## src/rtl/uart_rx_param.sv

```systemverilog
// uart_rx_param: parametrised UART receiver.
// A 2-flop synchroniser feeds a bit-timed IDLE/START/DATA/PARITY/STOP/DONE FSM.
// Each completed frame goes into a valid/ready holding register with per-frame error flags.
// Optional feature macro: UART_RX_MAJORITY_EN. When it is defined, every bit is decided by
// a 2-of-3 vote over three adjacent samples. Otherwise a single mid-bit sample decides it.
module uart_rx_param #(
    parameter int CLK_DIV     = 16,
    parameter int DATA_BITS   = 8,
    parameter int PARITY_MODE = 2,
    parameter int STOP_BITS   = 1
) (
    input  logic                 sys_clk,
    input  logic                 rst,
    input  logic                 serial_data_in,
    output logic [DATA_BITS-1:0] rx_data,
    output logic                 rx_valid,
    input  logic                 rx_ready,
    output logic                 parity_err,
    output logic                 frame_err,
    output logic                 overrun,
    output logic                 busy
);

    localparam int CW = $clog2(CLK_DIV);
    localparam logic [CW-1:0] CNT_ZERO = {CW{1'b0}};
    localparam logic [CW-1:0] CNT_ONE  = CW'(1);
    localparam logic [CW-1:0] CNT_MID  = CW'(CLK_DIV / 2 - 1);
    localparam logic [CW-1:0] CNT_LAST = CW'(CLK_DIV - 1);
    localparam logic [3:0]    IDX_DATA_LAST = 4'(DATA_BITS - 1);
    localparam logic [3:0]    IDX_STOP_LAST = 4'(STOP_BITS - 1);

    typedef enum logic [2:0] {
        ST_IDLE   = 3'd0,
        ST_START  = 3'd1,
        ST_DATA   = 3'd2,
        ST_PARITY = 3'd3,
        ST_STOP   = 3'd4,
        ST_DONE   = 3'd5
    } state_t;

    // 2-of-3 majority vote
    function automatic logic maj3(input logic a, input logic b, input logic c);
        maj3 = (a & b) | (a & c) | (b & c);
    endfunction

    // Parity error for a received word and its parity bit under the configured mode
    function automatic logic parity_error(input logic [DATA_BITS-1:0] data, input logic pbit);
        logic x;
        x = (^data) ^ pbit;
        case (PARITY_MODE)
            1:       parity_error = x;
            2:       parity_error = ~x;
            default: parity_error = 1'b0;
        endcase
    endfunction

    state_t                 state_q, state_d;
    logic [CW-1:0]          cnt_q, cnt_d;
    logic [3:0]             idx_q, idx_d;
    logic [DATA_BITS-1:0]   shift_q, shift_d;
    logic                   pbit_q, pbit_d;
    logic                   ferr_q, ferr_d;
    logic                   sync1_q, sync2_q, line_prev_q;
    logic [DATA_BITS-1:0]   rx_data_q;
    logic                   rx_valid_q, parity_err_q, frame_err_q, overrun_q, busy_q;
    logic                   line_s, fall_s, sample_s;

    assign line_s = sync2_q;
    assign fall_s = line_prev_q & ~line_s;

`ifdef UART_RX_MAJORITY_EN
    // The vote takes three consecutive samples around the decision point. sync1_q is one
    // cycle ahead of the line and line_prev_q is one cycle behind it. This keeps the
    // decision cycle, and therefore the latency, the same as the single-sample build.
    assign sample_s = maj3(line_prev_q, line_s, sync1_q);
`else
    assign sample_s = line_s;
`endif

    assign rx_data    = rx_data_q;
    assign rx_valid   = rx_valid_q;
    assign parity_err = parity_err_q;
    assign frame_err  = frame_err_q;
    assign overrun    = overrun_q;
    assign busy       = busy_q;

    // Synchronise the serial pin and keep the previous line value for edge detection
    always_ff @(posedge sys_clk or posedge rst) begin
        if (rst) begin
            sync1_q     <= 1'b1;
            sync2_q     <= 1'b1;
            line_prev_q <= 1'b1;
        end else begin
            sync1_q     <= serial_data_in;
            sync2_q     <= sync1_q;
            line_prev_q <= sync2_q;
        end
    end

    // Next-state logic for the frame FSM, the bit timer and the sampling datapath
    always_comb begin
        state_d = state_q;
        cnt_d   = cnt_q + CNT_ONE;
        idx_d   = idx_q;
        shift_d = shift_q;
        pbit_d  = pbit_q;
        ferr_d  = ferr_q;
        case (state_q)
            ST_IDLE: begin
                cnt_d = CNT_ZERO;
                idx_d = 4'd0;
                if (fall_s) begin
                    state_d = ST_START;
                    ferr_d  = 1'b0;
                end else begin
                    state_d = ST_IDLE;
                end
            end
            ST_START: begin
                if (cnt_q == CNT_MID) begin
                    cnt_d = CNT_ZERO;
                    if (sample_s) begin
                        state_d = ST_IDLE;
                    end else begin
                        state_d = ST_DATA;
                    end
                end else begin
                    state_d = ST_START;
                end
            end
            ST_DATA: begin
                if (cnt_q == CNT_LAST) begin
                    cnt_d   = CNT_ZERO;
                    shift_d = {sample_s, shift_q[DATA_BITS-1:1]};
                    if (idx_q == IDX_DATA_LAST) begin
                        idx_d   = 4'd0;
                        state_d = (PARITY_MODE != 0) ? ST_PARITY : ST_STOP;
                    end else begin
                        idx_d = idx_q + 4'd1;
                    end
                end else begin
                    state_d = ST_DATA;
                end
            end
            ST_PARITY: begin
                if (cnt_q == CNT_LAST) begin
                    cnt_d   = CNT_ZERO;
                    pbit_d  = sample_s;
                    idx_d   = 4'd0;
                    state_d = ST_STOP;
                end else begin
                    state_d = ST_PARITY;
                end
            end
            ST_STOP: begin
                if (cnt_q == CNT_LAST) begin
                    cnt_d = CNT_ZERO;
                    // A low stop bit is remembered, and sampling still runs through every stop bit
                    if (!sample_s) begin
                        ferr_d = 1'b1;
                    end else begin
                        ferr_d = ferr_q;
                    end
                    if (idx_q == IDX_STOP_LAST) begin
                        idx_d   = 4'd0;
                        state_d = ST_DONE;
                    end else begin
                        idx_d = idx_q + 4'd1;
                    end
                end else begin
                    state_d = ST_STOP;
                end
            end
            ST_DONE: begin
                cnt_d   = CNT_ZERO;
                state_d = ST_IDLE;
            end
            default: begin
                cnt_d   = CNT_ZERO;
                idx_d   = 4'd0;
                state_d = ST_IDLE;
            end
        endcase
    end

    // FSM state, bit timer and sampling datapath registers
    always_ff @(posedge sys_clk or posedge rst) begin
        if (rst) begin
            state_q <= ST_IDLE;
            cnt_q   <= CNT_ZERO;
            idx_q   <= 4'd0;
            shift_q <= {DATA_BITS{1'b0}};
            pbit_q  <= 1'b0;
            ferr_q  <= 1'b0;
        end else begin
            state_q <= state_d;
            cnt_q   <= cnt_d;
            idx_q   <= idx_d;
            shift_q <= shift_d;
            pbit_q  <= pbit_d;
            ferr_q  <= ferr_d;
        end
    end

    // Holding register: commit on DONE, drop with an overrun pulse if the held word is unaccepted
    always_ff @(posedge sys_clk or posedge rst) begin
        if (rst) begin
            rx_data_q    <= {DATA_BITS{1'b0}};
            rx_valid_q   <= 1'b0;
            parity_err_q <= 1'b0;
            frame_err_q  <= 1'b0;
            overrun_q    <= 1'b0;
            busy_q       <= 1'b0;
        end else begin
            overrun_q <= 1'b0;
            busy_q    <= (state_d != ST_IDLE);
            if (state_q == ST_DONE) begin
                if (!rx_valid_q || rx_ready) begin
                    rx_data_q    <= shift_q;
                    parity_err_q <= parity_error(shift_q, pbit_q);
                    frame_err_q  <= ferr_q;
                    rx_valid_q   <= 1'b1;
                end else begin
                    overrun_q <= 1'b1;
                end
            end else if (rx_valid_q && rx_ready) begin
                rx_valid_q <= 1'b0;
            end else begin
                rx_valid_q <= rx_valid_q;
            end
        end
    end

endmodule

```

## config.mk

```make
export PLATFORM = ihp-sg13g2
export DESIGN_NAME = uart_rx_param
export DESIGN_NICKNAME = d
export VERILOG_FILES = /design/src/rtl/uart_rx_param.sv
export SDC_FILE = /design/constraint.sdc
export NUM_CORES = 1
export LEC_CHECK = 0
export BUFFER_PORTS_ARGS = -buffer_cell sg13g2_buf_2
export CORE_UTILIZATION = 55
export DETAILED_ROUTE_END_ITERATION = 6
export GPL_ROUTABILITY_DRIVEN = 0
export PLACE_DENSITY = 0.78
export SYNTH_ARGS = -nofsm -noshare
export SYNTH_HDL_FRONTEND = slang
export SYNTH_SLANG_ARGS = --single-unit
```

## constraint.sdc

```tcl
create_clock -name sys_clk -period 1.4 [get_ports sys_clk]
set_input_delay 0.28 -clock sys_clk [delete_from_list [all_inputs] [get_ports sys_clk]]
set_output_delay 0.28 -clock sys_clk [all_outputs]
set_load 0.02 [all_outputs]
```

Yosys cells after proc, flatten, opt, wreduce, memory -nomap -nowiden
Cells that the tools add are included.
{ "op_classes": {"n_addsub": 2, "n_mul": 0, "div": 0, "n_lt_le_gt_ge": 0, "n_eq_ne": 14, "shift": 0, "n_mux": 27, "bitwise": 5, "reduce_logical": 17} }
{ "op_table": {"columns": ["operator", "count"], "rows": [
  ["2-to-1 mux 4 bit", 7],
  ["2-to-1 mux 3 bit", 6],
  ["one-hot mux 4 bit (4 select lines)", 1],
  ["one-hot mux 3 bit (5 select lines)", 1],
  ["!= test 2 bit (second input constant)", 5],
  ["2-to-1 mux 1 bit", 9],
  ["adder 4 x 1 -> 4 bit (second input constant)", 2],
  ["== test 4 x 3 -> 1 bit (second input constant)", 2],
  ["one-hot mux 4 bit (2 select lines)", 1],
  ["AND reduction 2 bit", 4],
  ["AND reduction 4 bit", 2],
  ["parity 8 bit", 1],
  ["== test 3 x 2 -> 1 bit (second input constant)", 2],
  ["== test 3 bit (second input constant)", 2],
  ["== test 4 bit (second input constant)", 1],
  ["zero test 4 bit", 1],
  ["nonzero test 2 bit", 2],
  ["== test 3 x 1 -> 1 bit (second input constant)", 1],
  ["zero test 3 bit", 1],
  ["NOT 1 bit", 3],
  ["nonzero test 3 bit", 1],
  ["OR reduction 3 bit", 1],
  ["2-to-1 mux 2 bit", 1],
  ["!= test 2 x 1 -> 1 bit (second input constant)", 1],
  ["other kinds (7)", 7]
]} }
{ "totals": {"reg_bits": 37, "latchBits": 0, "ram_bits": 0, "romBits": 0, "input_bits": 4, "out_inout_bits": 13, "mem_count": 0} }

Logic depth before layout (Yosys ltp)
Gate-level depths: netlist of run 1.
{ "depth": {"ltp_word": 5, "depth_mapped": 6} }

Worst setup path before layout of run 1
OpenSTA, ideal clock, no wires.
{ "synth_timing": {"kind": "register to register", "startpoint": "register cnt_q[1]", "endpoint": "register shift_q[6]", "setup_ps": 122, "arrival_time_ps": 968, "slack_ps": 310, "path_stages_with_launch": 6, "path_cell_list": "dfrbpq_1 nand4_1 nor2_2 and2_1 buf_8 mux2_1"} }
{ "synth_via": {"elab_chain_len": 2} }
{ "synth_lines": {"columns": ["element", "line", "text"], "rows": [
  ["from (decl)", "58", "logic [CW-1:0] cnt_q, cnt_d;"],
  ["from (signal assigned)", "197", "cnt_q <= cnt_d;"],
  ["== test 4 bit", "132", "if (cnt_q == CNT_LAST) begin"],
  ["AND reduction 2 bit (no source line)", null, null],
  ["to (signal assigned)", "192", "shift_q <= {DATA_BITS{1'b0}};"],
  ["to (signal assigned)", "199", "shift_q <= shift_d;"],
  ["to (decl)", "60", "logic [DATA_BITS-1:0] shift_q, shift_d;"]
]} }
Every way passes these cells.
A chain may end at the register's enable or synchronous reset.

Worst setup path after layout of run 1
{ "layout_timing": {"startpoint": "register state_q[1]", "endpoint": "register rx_data_q[0] (netlist: rx_data[0])"} }
{ "layout_via": {"elab_chain_len": 2} }
{ "layout_lines": {"columns": ["element", "line", "text"], "rows": [
  ["from (decl)", "57", "state_t state_q, state_d;"],
  ["from (signal assigned)", "196", "state_q <= state_d;"],
  ["== test 3 bit", "217", "if (state_q == ST_DONE) begin"],
  ["AND reduction 2 bit (no source line)", null, null],
  ["to (signal assigned)", "208", "rx_data_q <= {DATA_BITS{1'b0}};"],
  ["to (signal assigned)", "219", "rx_data_q <= shift_q;"],
  ["to (decl)", "64", "logic [DATA_BITS-1:0] rx_data_q;"]
]} }
Every way passes these cells.

==> results of run 1 <==
routing by layer:
layer / part of all wire [%] / GRT usage, %
Metal2: 55 / 15.7
Metal3: 42 / 8.05
Metal4: 3.0 / 0
Metal5: 0 / 0
power by group through the flow:
stage                     sequential [uW]  combinational (uW)  clock (uW)
final                                1440                53.2         475
after floorplan                      1460                31.4           0
after global placement               1460                51.4           0
after global routing                 1440                59.0         531
after detailed placement             1460                53.2           0
after CTS                            1440                53.6         490
worst paths after layout:
kind | start | to | depth (start not counted)
max | state_q[1] | rx_data[0] | 5
min | serial_data_in | sync1_q | 2
max reg2reg | state_q[1] | rx_data[0] | 5
min reg2reg | sync1_q | line_s | 0
max in group asynchronous | rst | cnt_q[2] | 4
min in group asynchronous | rst | busy | 2
cell families after synthesis:
logic type | share of synthesized area, %
AND/OR/NAND/NOR | 15.1
flip-flops | 59.2
AO/OA/AOI/OAI | 7.29
multiplexers | 10.1
XOR/XNOR | 5.22
buffers and inverters | 3.08
worst max-delay path: stages, from the launching register on:
cell	delay (ps)
dfrbpq_1	220
inv_2	90
nand3_1	140
nor2b_1	270
buf_8	160
mux2_1	170
per-stage QoR:
step,setup WS (ps),utilization (%),instance area (um2)
after floorplan,269,-,3060
after global placement,269,61.6,3270
after detailed placement,224,61.6,3270
after CTS,210,64.3,3410
after global routing,109,64.3,3410
final,225,64.3,3410
cell type report:
type / count / area [um2] / area share, %
clock buffers: 9 / 131 / 3.83
clock inverters: 3 / 16.3 / 0.478
inverters: 6 / 34.5 / 1.01
multi-input cells: 103 / 1150 / 33.8
flip-flops and latches: 37 / 1810 / 53.1
repair buffers: 30 / 267 / 7.81
cells in the final DEF (no fill, tap or decap):
cell type | synthesis | final
or2_1 | 2 | 2
mux2_1 | 16 | 16
xnor2_1 | 8 | 8
inv_2 | 1 | 1
nand4_1 | 1 | 1
buf_4 | 1 | 9
nor4_1 | 3 | 3
nand2b_1 | 4 | 4
a22oi_1 | 3 | 3
and4_2 | 1 | 1
buf_2 | 0 | 18
o21ai_1 | 7 | 7
mux2_2 | 1 | 1
a221oi_1 | 1 | 1
a21o_1 | 1 | 1
and3_1 | 1 | 1
inv_1 | 5 | 8
xor2_1 | 3 | 3
and2_1 | 4 | 4
nand2_1 | 8 | 8
nand3_1 | 8 | 8
a21oi_1 | 11 | 11
dfrbpq_1 | 37 | 37
nor3_1 | 2 | 2
nor2_1 | 11 | 11
nor2_2 | 1 | 1
or3_1 | 1 | 1
nor2b_1 | 5 | 5
buf_1 | 3 | 11
buf_8 | 1 | 1
flip-flops by register name (all words and copies together) (netlist names):
register,flops
idx_q,4
line_prev_q,1
parity_err,1
frame_err,1
busy,1
rx_valid,1
shift_q,8
rx_data,8
sync1_q,1
ferr_q,1
cnt_q,4
overrun,1
state_q,3
pbit_q,1
line_s,1
==> flow_summary_export.csv, run 1 <==
group,metric,value,unit
sta,relSlewSlack,88.7,%
power_and_ir_drop,power_density,577,nW/um2
critical_path,required,1500,ps
route,viasPerCell,6.31,
sta,drv_fanout,0,
route,wl_metal3,1860,um
yosys,syn_area,3060,um2
route,wl_per_cell,23.8,um
yosys,ys_top_cells_by_area,"dfrbpq_1 (59%), mux2_1 (9.5%), xnor2_1 (3.8%)",
clocking,root_buffer,"buf_4",
grt,gr-total-overflow,0,
grt,grt_pass1_vias,1197,
clocking,cts.sinks,37,
sta,fin_crit_sh,84.0,%
route,ant_nets,0,
clocking,post-cts-setup-buffers,0,
clocking,clockBufferDepth,2,
flow_run,cap_violations,0,
yosys,synthCells,151,
clocking,clk_pin_slew,40,ps
grt,grt_max_degree,9,
yosys,seq_area_frac_synth,59.2,%
floorplan,initial_core_util,57.7,%
sta,grt_setup_unrepaired,"no",
floorplan,rows,19,
grt,grt_usage,5.68,%
placed_design,port_buffers,16,
yosys,synth_cell_types,29,
critical_path,rrSetupSlack,220,ps
power_and_ir_drop,p_sw_share,14.0,%
clocking,cts-buffers-inserted,9,
yosys,yosysWarnings,1,
power_and_ir_drop,combinationalPowerShare,2.7,%
yosys,avgSynthCellArea,20.3,um2
sta,fin_crit,1180,ps
cells_and_area,n_antenna_cell,0,
clocking,cts_hold_buf,0,
critical_path,crit_type,"flip-flop to flip-flop",
yosys,synth_top_area_cell,"dfrbpq_1",
clocking,cts_resized,0,
power_and_ir_drop,power_frac_seq,73.2,%
cells_and_area,nets,191,
critical_path,startpoint_type,"flip-flop",
sta,tightest_slew,282,ps
cells_and_area,final_cells,188,
route,drt_pass1_iterations,4,
placed_design,dp_cells,176,
cells_and_area,drive_gt1_share,17.0,%
power_and_ir_drop,power_leakage,0.138,uW
sta,clock_skew,6.34,ps
yosys,synth_top_area_share,59.2,%
route,dr_total_vias,1186,
grt,grt_pass1_wl,7450,um
critical_path,cp_max_fo,8,
sta,hold_violations,0,
yosys,synth-main-ff-cell,"dfrbpq_1",
yosys,synth_nets,155,
power_and_ir_drop,vdd_drop_max,3960,uV
power_and_ir_drop,switchingPower,275,uW
floorplan,die_h,110,um
floorplan,fp.coreArea,5310,um2
route,first_iter_violations,80,
critical_path,cp.arrival,1270,ps
clocking,clk_latency,220,ps
floorplan,io_pins,17,
cells_and_area,nFillCells,252,
route,wl_metal4,134,um
route,drcViolationCount,0,
grt,antenna_found_initial,0,
yosys,ys_seq_elements,37,
placed_design,hpwl,3380,um
clocking,cts_max_level,3,
power_and_ir_drop,fin_total_pwr,1970,uW
yosys,yosysMostFrequentCell,"dfrbpq_1",
yosys,synth_common_cells,"dfrbpq_1 (37), mux2_1 (16), a21oi_1 (11), nor2_1 (11)",
cells_and_area,area_delta_synth_final,11.6,%
sta,maxSlewViolCount,0,
floorplan,taps,0,
route,wirelength,4480,um
route,drt-metal2-wl,2480,um
sta,timing.setup.tns,0,ps
sta,setup_viol_count_final,0,
power_and_ir_drop,p_int,1700,uW
sta,max_freq,851,MHz
floorplan,die_area,12000,um2
min_path,hold_path.class,"input port to flip-flop",
sta,whs,171,ps
clocking,tritoncts,"built",
floorplan,die_x,110,um
power_and_ir_drop,pwr-share-clk,24.1,%
outcome,status,"completed",
critical_path,endpoint_kind,"flip-flop",
No activity file was read; power rests on OpenSTA's default activity.
==> inputs of run 2 (changes only) <==
- ABC_AREA: unset -> 1
- PLACE_DENSITY: 0.78 -> 0.77
- clock period: 1.4 -> 1.25 ns (I/O delays scaled with it)
==> run 2 against run 1 <==
Synthesized cell count up 17%. Routed wire length shrank 7.8%. Maximum frequency is 5.7% higher. Non-clock buffer count shrank 5. Global-route usage fell by 0.36 points. Utilization down 0.66 points. Cell count is 12% higher. Via count rose by 1.8%. Clock skew down 0.59 ps. Area after synthesis increased by 1.7%. Die area is 1.1% higher. Combinational power rose to 5.1 times the previous value.
==> flow_summary_export.csv, run 2 <==
group,metric,value,unit
cells_and_area,n_antenna_cell,0,
sta,maxSlewViolCount,0,
route,viasPerCell,5.75,
power_and_ir_drop,power_density,748,nW/um2
floorplan,initial_core_util,57.9,%
sta,grt_setup_unrepaired,"no",
floorplan,die_x,110,um
clocking,clk_pin_slew,40,ps
cells_and_area,final_core_util,63.7,%
grt,gr-total-overflow,0,
clocking,tritoncts,"built",
sta,fin_crit_sh,89.0,%
yosys,synthMuxAreaShare,5.95,%
clocking,root_buffer,"buf_4",
floorplan,rows,19,
yosys,synth_common_cells,"dfrbpq_1 (37), inv_1 (28), nand2_1 (27)",
yosys,seq_area_frac_synth,58.3,%
yosys,synth-main-ff-cell,"dfrbpq_1",
critical_path,critPathBufInv,3,
route,wl_per_cell,19.6,um
route,ant_nets,0,
cells_and_area,area_delta_synth_final,10.0,%
critical_path,crit_slowest_cell,"dfrbpq_1",
sta,relSlewSlack,87.4,%
yosys,synth_comb_area_leader,"simple AND/OR/NAND/NOR gates",
cells_and_area,final_cells,210,
placed_design,dpl_cell_area,3280,um2
flow_run,cap_violations,0,
clocking,cts_hold_buf,0,
yosys,syn_area,3110,um2
placed_design,port_buffers,16,
yosys,synth-xor-area-share,2.33,%
critical_path,cpPeakStageDelay,250,ps
route,wirelength,4130,um
route,drcViolationCount,0,
clocking,cts-buffers-inserted,9,
yosys,ys_seq_elements,37,
grt,antenna_found_initial,0,
clocking,cts.sinks,37,
sta,tightest_slew,317,ps
floorplan,die_h,110,um
power_and_ir_drop,vdd_drop_max,4680,uV
sta,max_freq,899,MHz
floorplan,die_area,12100,um2
cells_and_area,final_area,3420,um2
yosys,synth_cell_types,22,
sta,drv_fanout,0,
critical_path,crit_type,"flip-flop to flip-flop",
sta,fin_crit,1110,ps
yosys,yosysWarnings,1,
cells_and_area,nets,213,
outcome,status,"completed",
critical_path,path_cells,"inv_4 -> nor3_2 -> inv_1 -> nor2_2 -> buf_1 -> nand2_1 -> o21ai_1",
cells_and_area,final_cell_mix,"dfrbpq_1 (37), inv_1 (31), nand2_1 (27)",
min_path,min_from,"serial_data_in",
clocking,post-cts-setup-buffers,0,
clocking,cts_resized,0,
yosys,synth-simple-area-share,20.2,%
grt,grt_pass1_vias,1245,
clocking,cts_max_level,3,
yosys,ys_top_cells_by_area,"dfrbpq_1 (58%), nand2_1 (6.3%), inv_1 (4.9%)",
yosys,synthCells,177,
placed_design,dp_cells,198,
floorplan,taps,0,
yosys,synth_nets,181,
clocking,clockBufferDepth,2,
route,dr_total_vias,1207,
sta,setup_viol_count_final,0,
critical_path,cp.arrival,1200,ps
cells_and_area,drive_gt1_share,19.5,%
floorplan,io_pins,17,
critical_path,endpoint_kind,"flip-flop",
yosys,avgSynthCellArea,17.6,um2
min_path,hold_path.class,"input port to flip-flop",
critical_path,cp-startpoint,"state_q[1]",
power_and_ir_drop,power_leakage,0.140,uW
yosys,synth_top_area_share,58.3,%
grt,grt_usage,5.32,%
yosys,synth_top_area_cell,"dfrbpq_1",
critical_path,startpoint_type,"flip-flop",
yosys,synth-compound-area-share,5.65,%
placed_design,hpwl,3260,um
floorplan,fp.coreArea,5380,um2
yosys,yosysMostFrequentCell,"dfrbpq_1",
critical_path,crit_family,"simple AND/OR/NAND/NOR gates",
cells_and_area,layout_commonest_cell,"dfrbpq_1",
grt,grt_pass1_wl,7120,um
critical_path,required,1340,ps
route,first_iter_violations,53,
grt,grt_max_degree,9,
sta,timing.setup.tns,0,ps
sta,clock_skew,5.74,ps
critical_path,cp_max_fo,7,
sta,hold_violations,0,
critical_path,crit-reg2reg-launch,"state_q[1]",
clocking,clk_latency,220,ps
route,drt_pass1_iterations,4,
run 2: cell count changes after synthesis, moves of 4 or more:
cell     previous run  this run
mux2_1             16         8
o21ai_1             7        14
nand2_1             8        27
inv_1               5        28
nor2b_1             5         0
and2_1              4         0
nand2_2             0         4
a21oi_1            11         3
nor3_1              2        10
run 2: final cells by class:
type / count / area, um2
clock buffers: 9 / 131
clock inverters: 3 / 16.3
fillers: 269 / 1950
inverters: 30 / 174
multi-input cells: 106 / 1060
flip-flops and latches: 37 / 1810
repair buffers: 25 / 227
run 2: cells by family after synthesis:
logic type / after synthesis
compound gates: 19
flops: 37
simple gates: 72
xor+xnor: 5
buf+inv: 34
mux: 10
run 2: path summary, 6_finish.rpt:
kind | endpoint | slack (ps) | depth (start not counted)
setup reg to reg | shift_q[6] | 140 | 7
min in group asynchronous | shift_q[2] | 370 | 2
hold / removal | sync1_q | 130 | 2
max in group asynchronous | rx_data[3] | 600 | 3
hold reg to reg | line_s | 210 | 0
setup / recovery | shift_q[6] | 140 | 7
run 2: where the power goes:
group          internal, uW  switching, uW
registers              1720           46.5
clock network           271            254
logic                  95.2            174
run 2: through the flow:
step | worst slack (ps) | power (uW) | hold slack (ps)
after floorplan | 149 | 2000 | 184
after global placement | 187 | 2040 | 189
after detailed placement | 148 | 2060 | 191
after CTS | 139 | 2580 | 123
after global routing | 22.8 | 2670 | 114
final | 138 | 2560 | 134
run 2: metal layers:
| layer | wire (um) | track usage, % |
|---|---|---|
| Metal5 | 0 | 0 |
| Metal4 | 70 | 0 |
| Metal3 | 1860 | 8.43 |
| Metal2 | 2200 | 13.5 |
==> inputs of run 3 (changes only) <==
- REMOVE_ABC_BUFFERS: unset -> 1
==> run 3 against run 2 <==
Clock power increased by 1%. Flip-flop and latch count unchanged. Power increased by 2.5%. Maximum frequency increased by 0.84%. Count of clock-buffer cells in the layout unchanged. Utilization increased by 0.84 points. First-iteration DRC count increased by 21%. Critical path type unchanged. Critical path depth unchanged. Routed wire length increased by 9.6%. Clock skew decreased by 3.1 ps. Register-to-register slack about the same. Final area increased by 1.3%.
==> flow_summary_export.csv, run 3 (same netlist as run 2, synthesis figures left out) <==
group,metric,value,unit
floorplan,die_area,12100,um2
floorplan,io_pins,17,
cells_and_area,layout_commonest_cell,"dfrbpq_1",
cells_and_area,n_antenna_cell,0,
sta,grt_setup_unrepaired,"no",
min_path,hold_depth,2,
clocking,cts.sinks,37,
clocking,cts_hold_buf,0,
floorplan,rows,19,
clocking,clk_latency,220,ps
cells_and_area,nets,215,
cells_and_area,drive_gt1_share,22.2,%
power_and_ir_drop,pwr-share-clk,20.3,%
route,drcViolationCount,0,
sta,maxSlewViolCount,0,
critical_path,cpPeakStageDelay,260,ps
critical_path,path_cells,"inv_4 -> nor3_2 -> inv_1 -> nor2_2 -> buf_2 -> nand2_1 -> o21ai_1",
critical_path,r2r_cells,7,
min_path,min_from,"serial_data_in",
critical_path,crit-reg2reg-launch,"state_q[1]",
critical_path,crit_type,"flip-flop to flip-flop",
cells_and_area,final_area,3470,um2
outcome,status,"completed",
power_and_ir_drop,combinationalPowerShare,12.4,%
clocking,clk_pin_slew,40,ps
sta,tightest_slew,220,ps
critical_path,cp_max_fo,7,
route,wirelength,4520,um
critical_path,crit_family,"simple AND/OR/NAND/NOR gates",
cells_and_area,seqCellArea,1810,um2
power_and_ir_drop,power_leakage,0.140,uW
grt,grt_pass1_wl,7600,um
critical_path,startpoint_type,"flip-flop",
floorplan,taps,0,
power_and_ir_drop,switchingPower,497,uW
floorplan,die_h,110,um
critical_path,required,1350,ps
route,first_iter_violations,64,
clocking,tritoncts,"built",
cells_and_area,area_delta_synth_final,11.5,%
sta,max_freq,907,MHz
sta,timing.setup.tns,0,ps
floorplan,initial_core_util,57.9,%
critical_path,endpoint_kind,"flip-flop",
critical_path,rrSetupSlack,150,ps
route,ant_nets,0,
route,drt-metal2-wl,2600,um
sta,drv_fanout,0,
floorplan,die_x,110,um
grt,grt_pass1_vias,1259,
sta,relSlewSlack,91.2,%
power_and_ir_drop,p_int,2130,uW
route,viasPerCell,5.87,
placed_design,hpwl,3540,um
grt,grt_max_degree,9,
critical_path,critPathBufInv,3,
clocking,clockBufferDepth,2,
route,dr_total_vias,1245,
placed_design,pre_cts_slack,97.8,ps
sta,finalWorstSetupSlack,147,ps
power_and_ir_drop,power_density,757,nW/um2
sta,clock_skew,2.66,ps
cells_and_area,multiInputGateArea,1060,um2
flow_run,cap_violations,0,
critical_path,r2r-end,"shift_q[6]",
route,wl_metal4,86,um
power_and_ir_drop,vdd_drop_max,4880,uV
sta,fin_crit,1100,ps
power_and_ir_drop,fin_total_pwr,2620,uW
route,drt_pass1_iterations,4,
placed_design,dpl_cell_area,3300,um2
sta,whs,129,ps
clocking,root_buffer,"buf_4",
placed_design,port_buffers,16,
grt,antenna_found_initial,0,
sta,fin_crit_sh,88.2,%
power_and_ir_drop,p_sw_share,19.0,%
cells_and_area,final_cell_mix,"dfrbpq_1 (37), inv_1 (31), nand2_1 (27)",
cells_and_area,nFillCells,258,
sta,setup_viol_count_final,0,
floorplan,fp.coreArea,5380,um2
sta,hold_violations,0,
grt,gr-total-overflow,0,
clocking,cts_max_level,3,
grt,grt_usage,5.69,%
critical_path,cp.arrival,1200,ps
power_and_ir_drop,power_frac_seq,67.3,%
min_path,hold_path.class,"input port to flip-flop",
route,wl_per_cell,21.3,um
min_path,min_to,"sync1_q",
clocking,cts-buffers-inserted,9,
route,wl_metal3,1830,um
critical_path,crit_slowest_cell,"dfrbpq_1",
## run 3: how the worst max path moves through the flow
stage	startpoint	endpoint	slack (ps)	cells after the start
global placement	state_q[1]	shift_q[7]	180	7
detailed placement	state_q[1]	shift_q[6]	100	7
finish	state_q[1]	shift_q[6]	150	7
global route	state_q[1]	shift_q[6]	20	7
CTS	state_q[1]	idx_q[2]	80	6
floorplan	rx_valid	frame_err	130	3
## run 3: worst reg2reg max path: stages, from the launching register on
cell and delay, ps:
dfrbpq_1 260, inv_4 60, nor3_2 130, inv_1 110
nor2_2 160, buf_2 160, nand2_1 60, o21ai_1 40
## run 3: cell type report
class	instances	area share (%)
inverter	30	5.02
multi-input combinational	106	30.6
clock buffer	9	3.77
timing repair buffer	27	7.85
sequential	37	52.2
clock inverter	3	0.471
## run 3: power groups by stage
stage	logic [uW]	clock network [uW]	registers [uW]
6_report	325	532	1770
4_1_cts	280	546	1770
3_5_place_dp	279	0	1790
3_3_place_gp	259	0	1780
5_1_grt	358	597	1770
2_1_floorplan	194	0	1780
## run 3: layer usage
layer	global-route usage, %	part of all wire (%)
Metal5	0	0
Metal4	0	1.9
Metal3	8.19	41
Metal2	15.6	58
## run 3: through the flow
stage | utilization [%] | std cells
detailed placement | 61.3 | 199
finish | 64.5 | 212
global route | 64.5 | 212
floorplan | - | 173
CTS | 64.0 | 211
global placement | 61.3 | 199
## run 3: repair_timing
item / 4_1_cts / 5_1_grt
setup buffers: 0 / 1
setup endpoints to repair: 0 / 6
gates resized for setup: 0 / 1
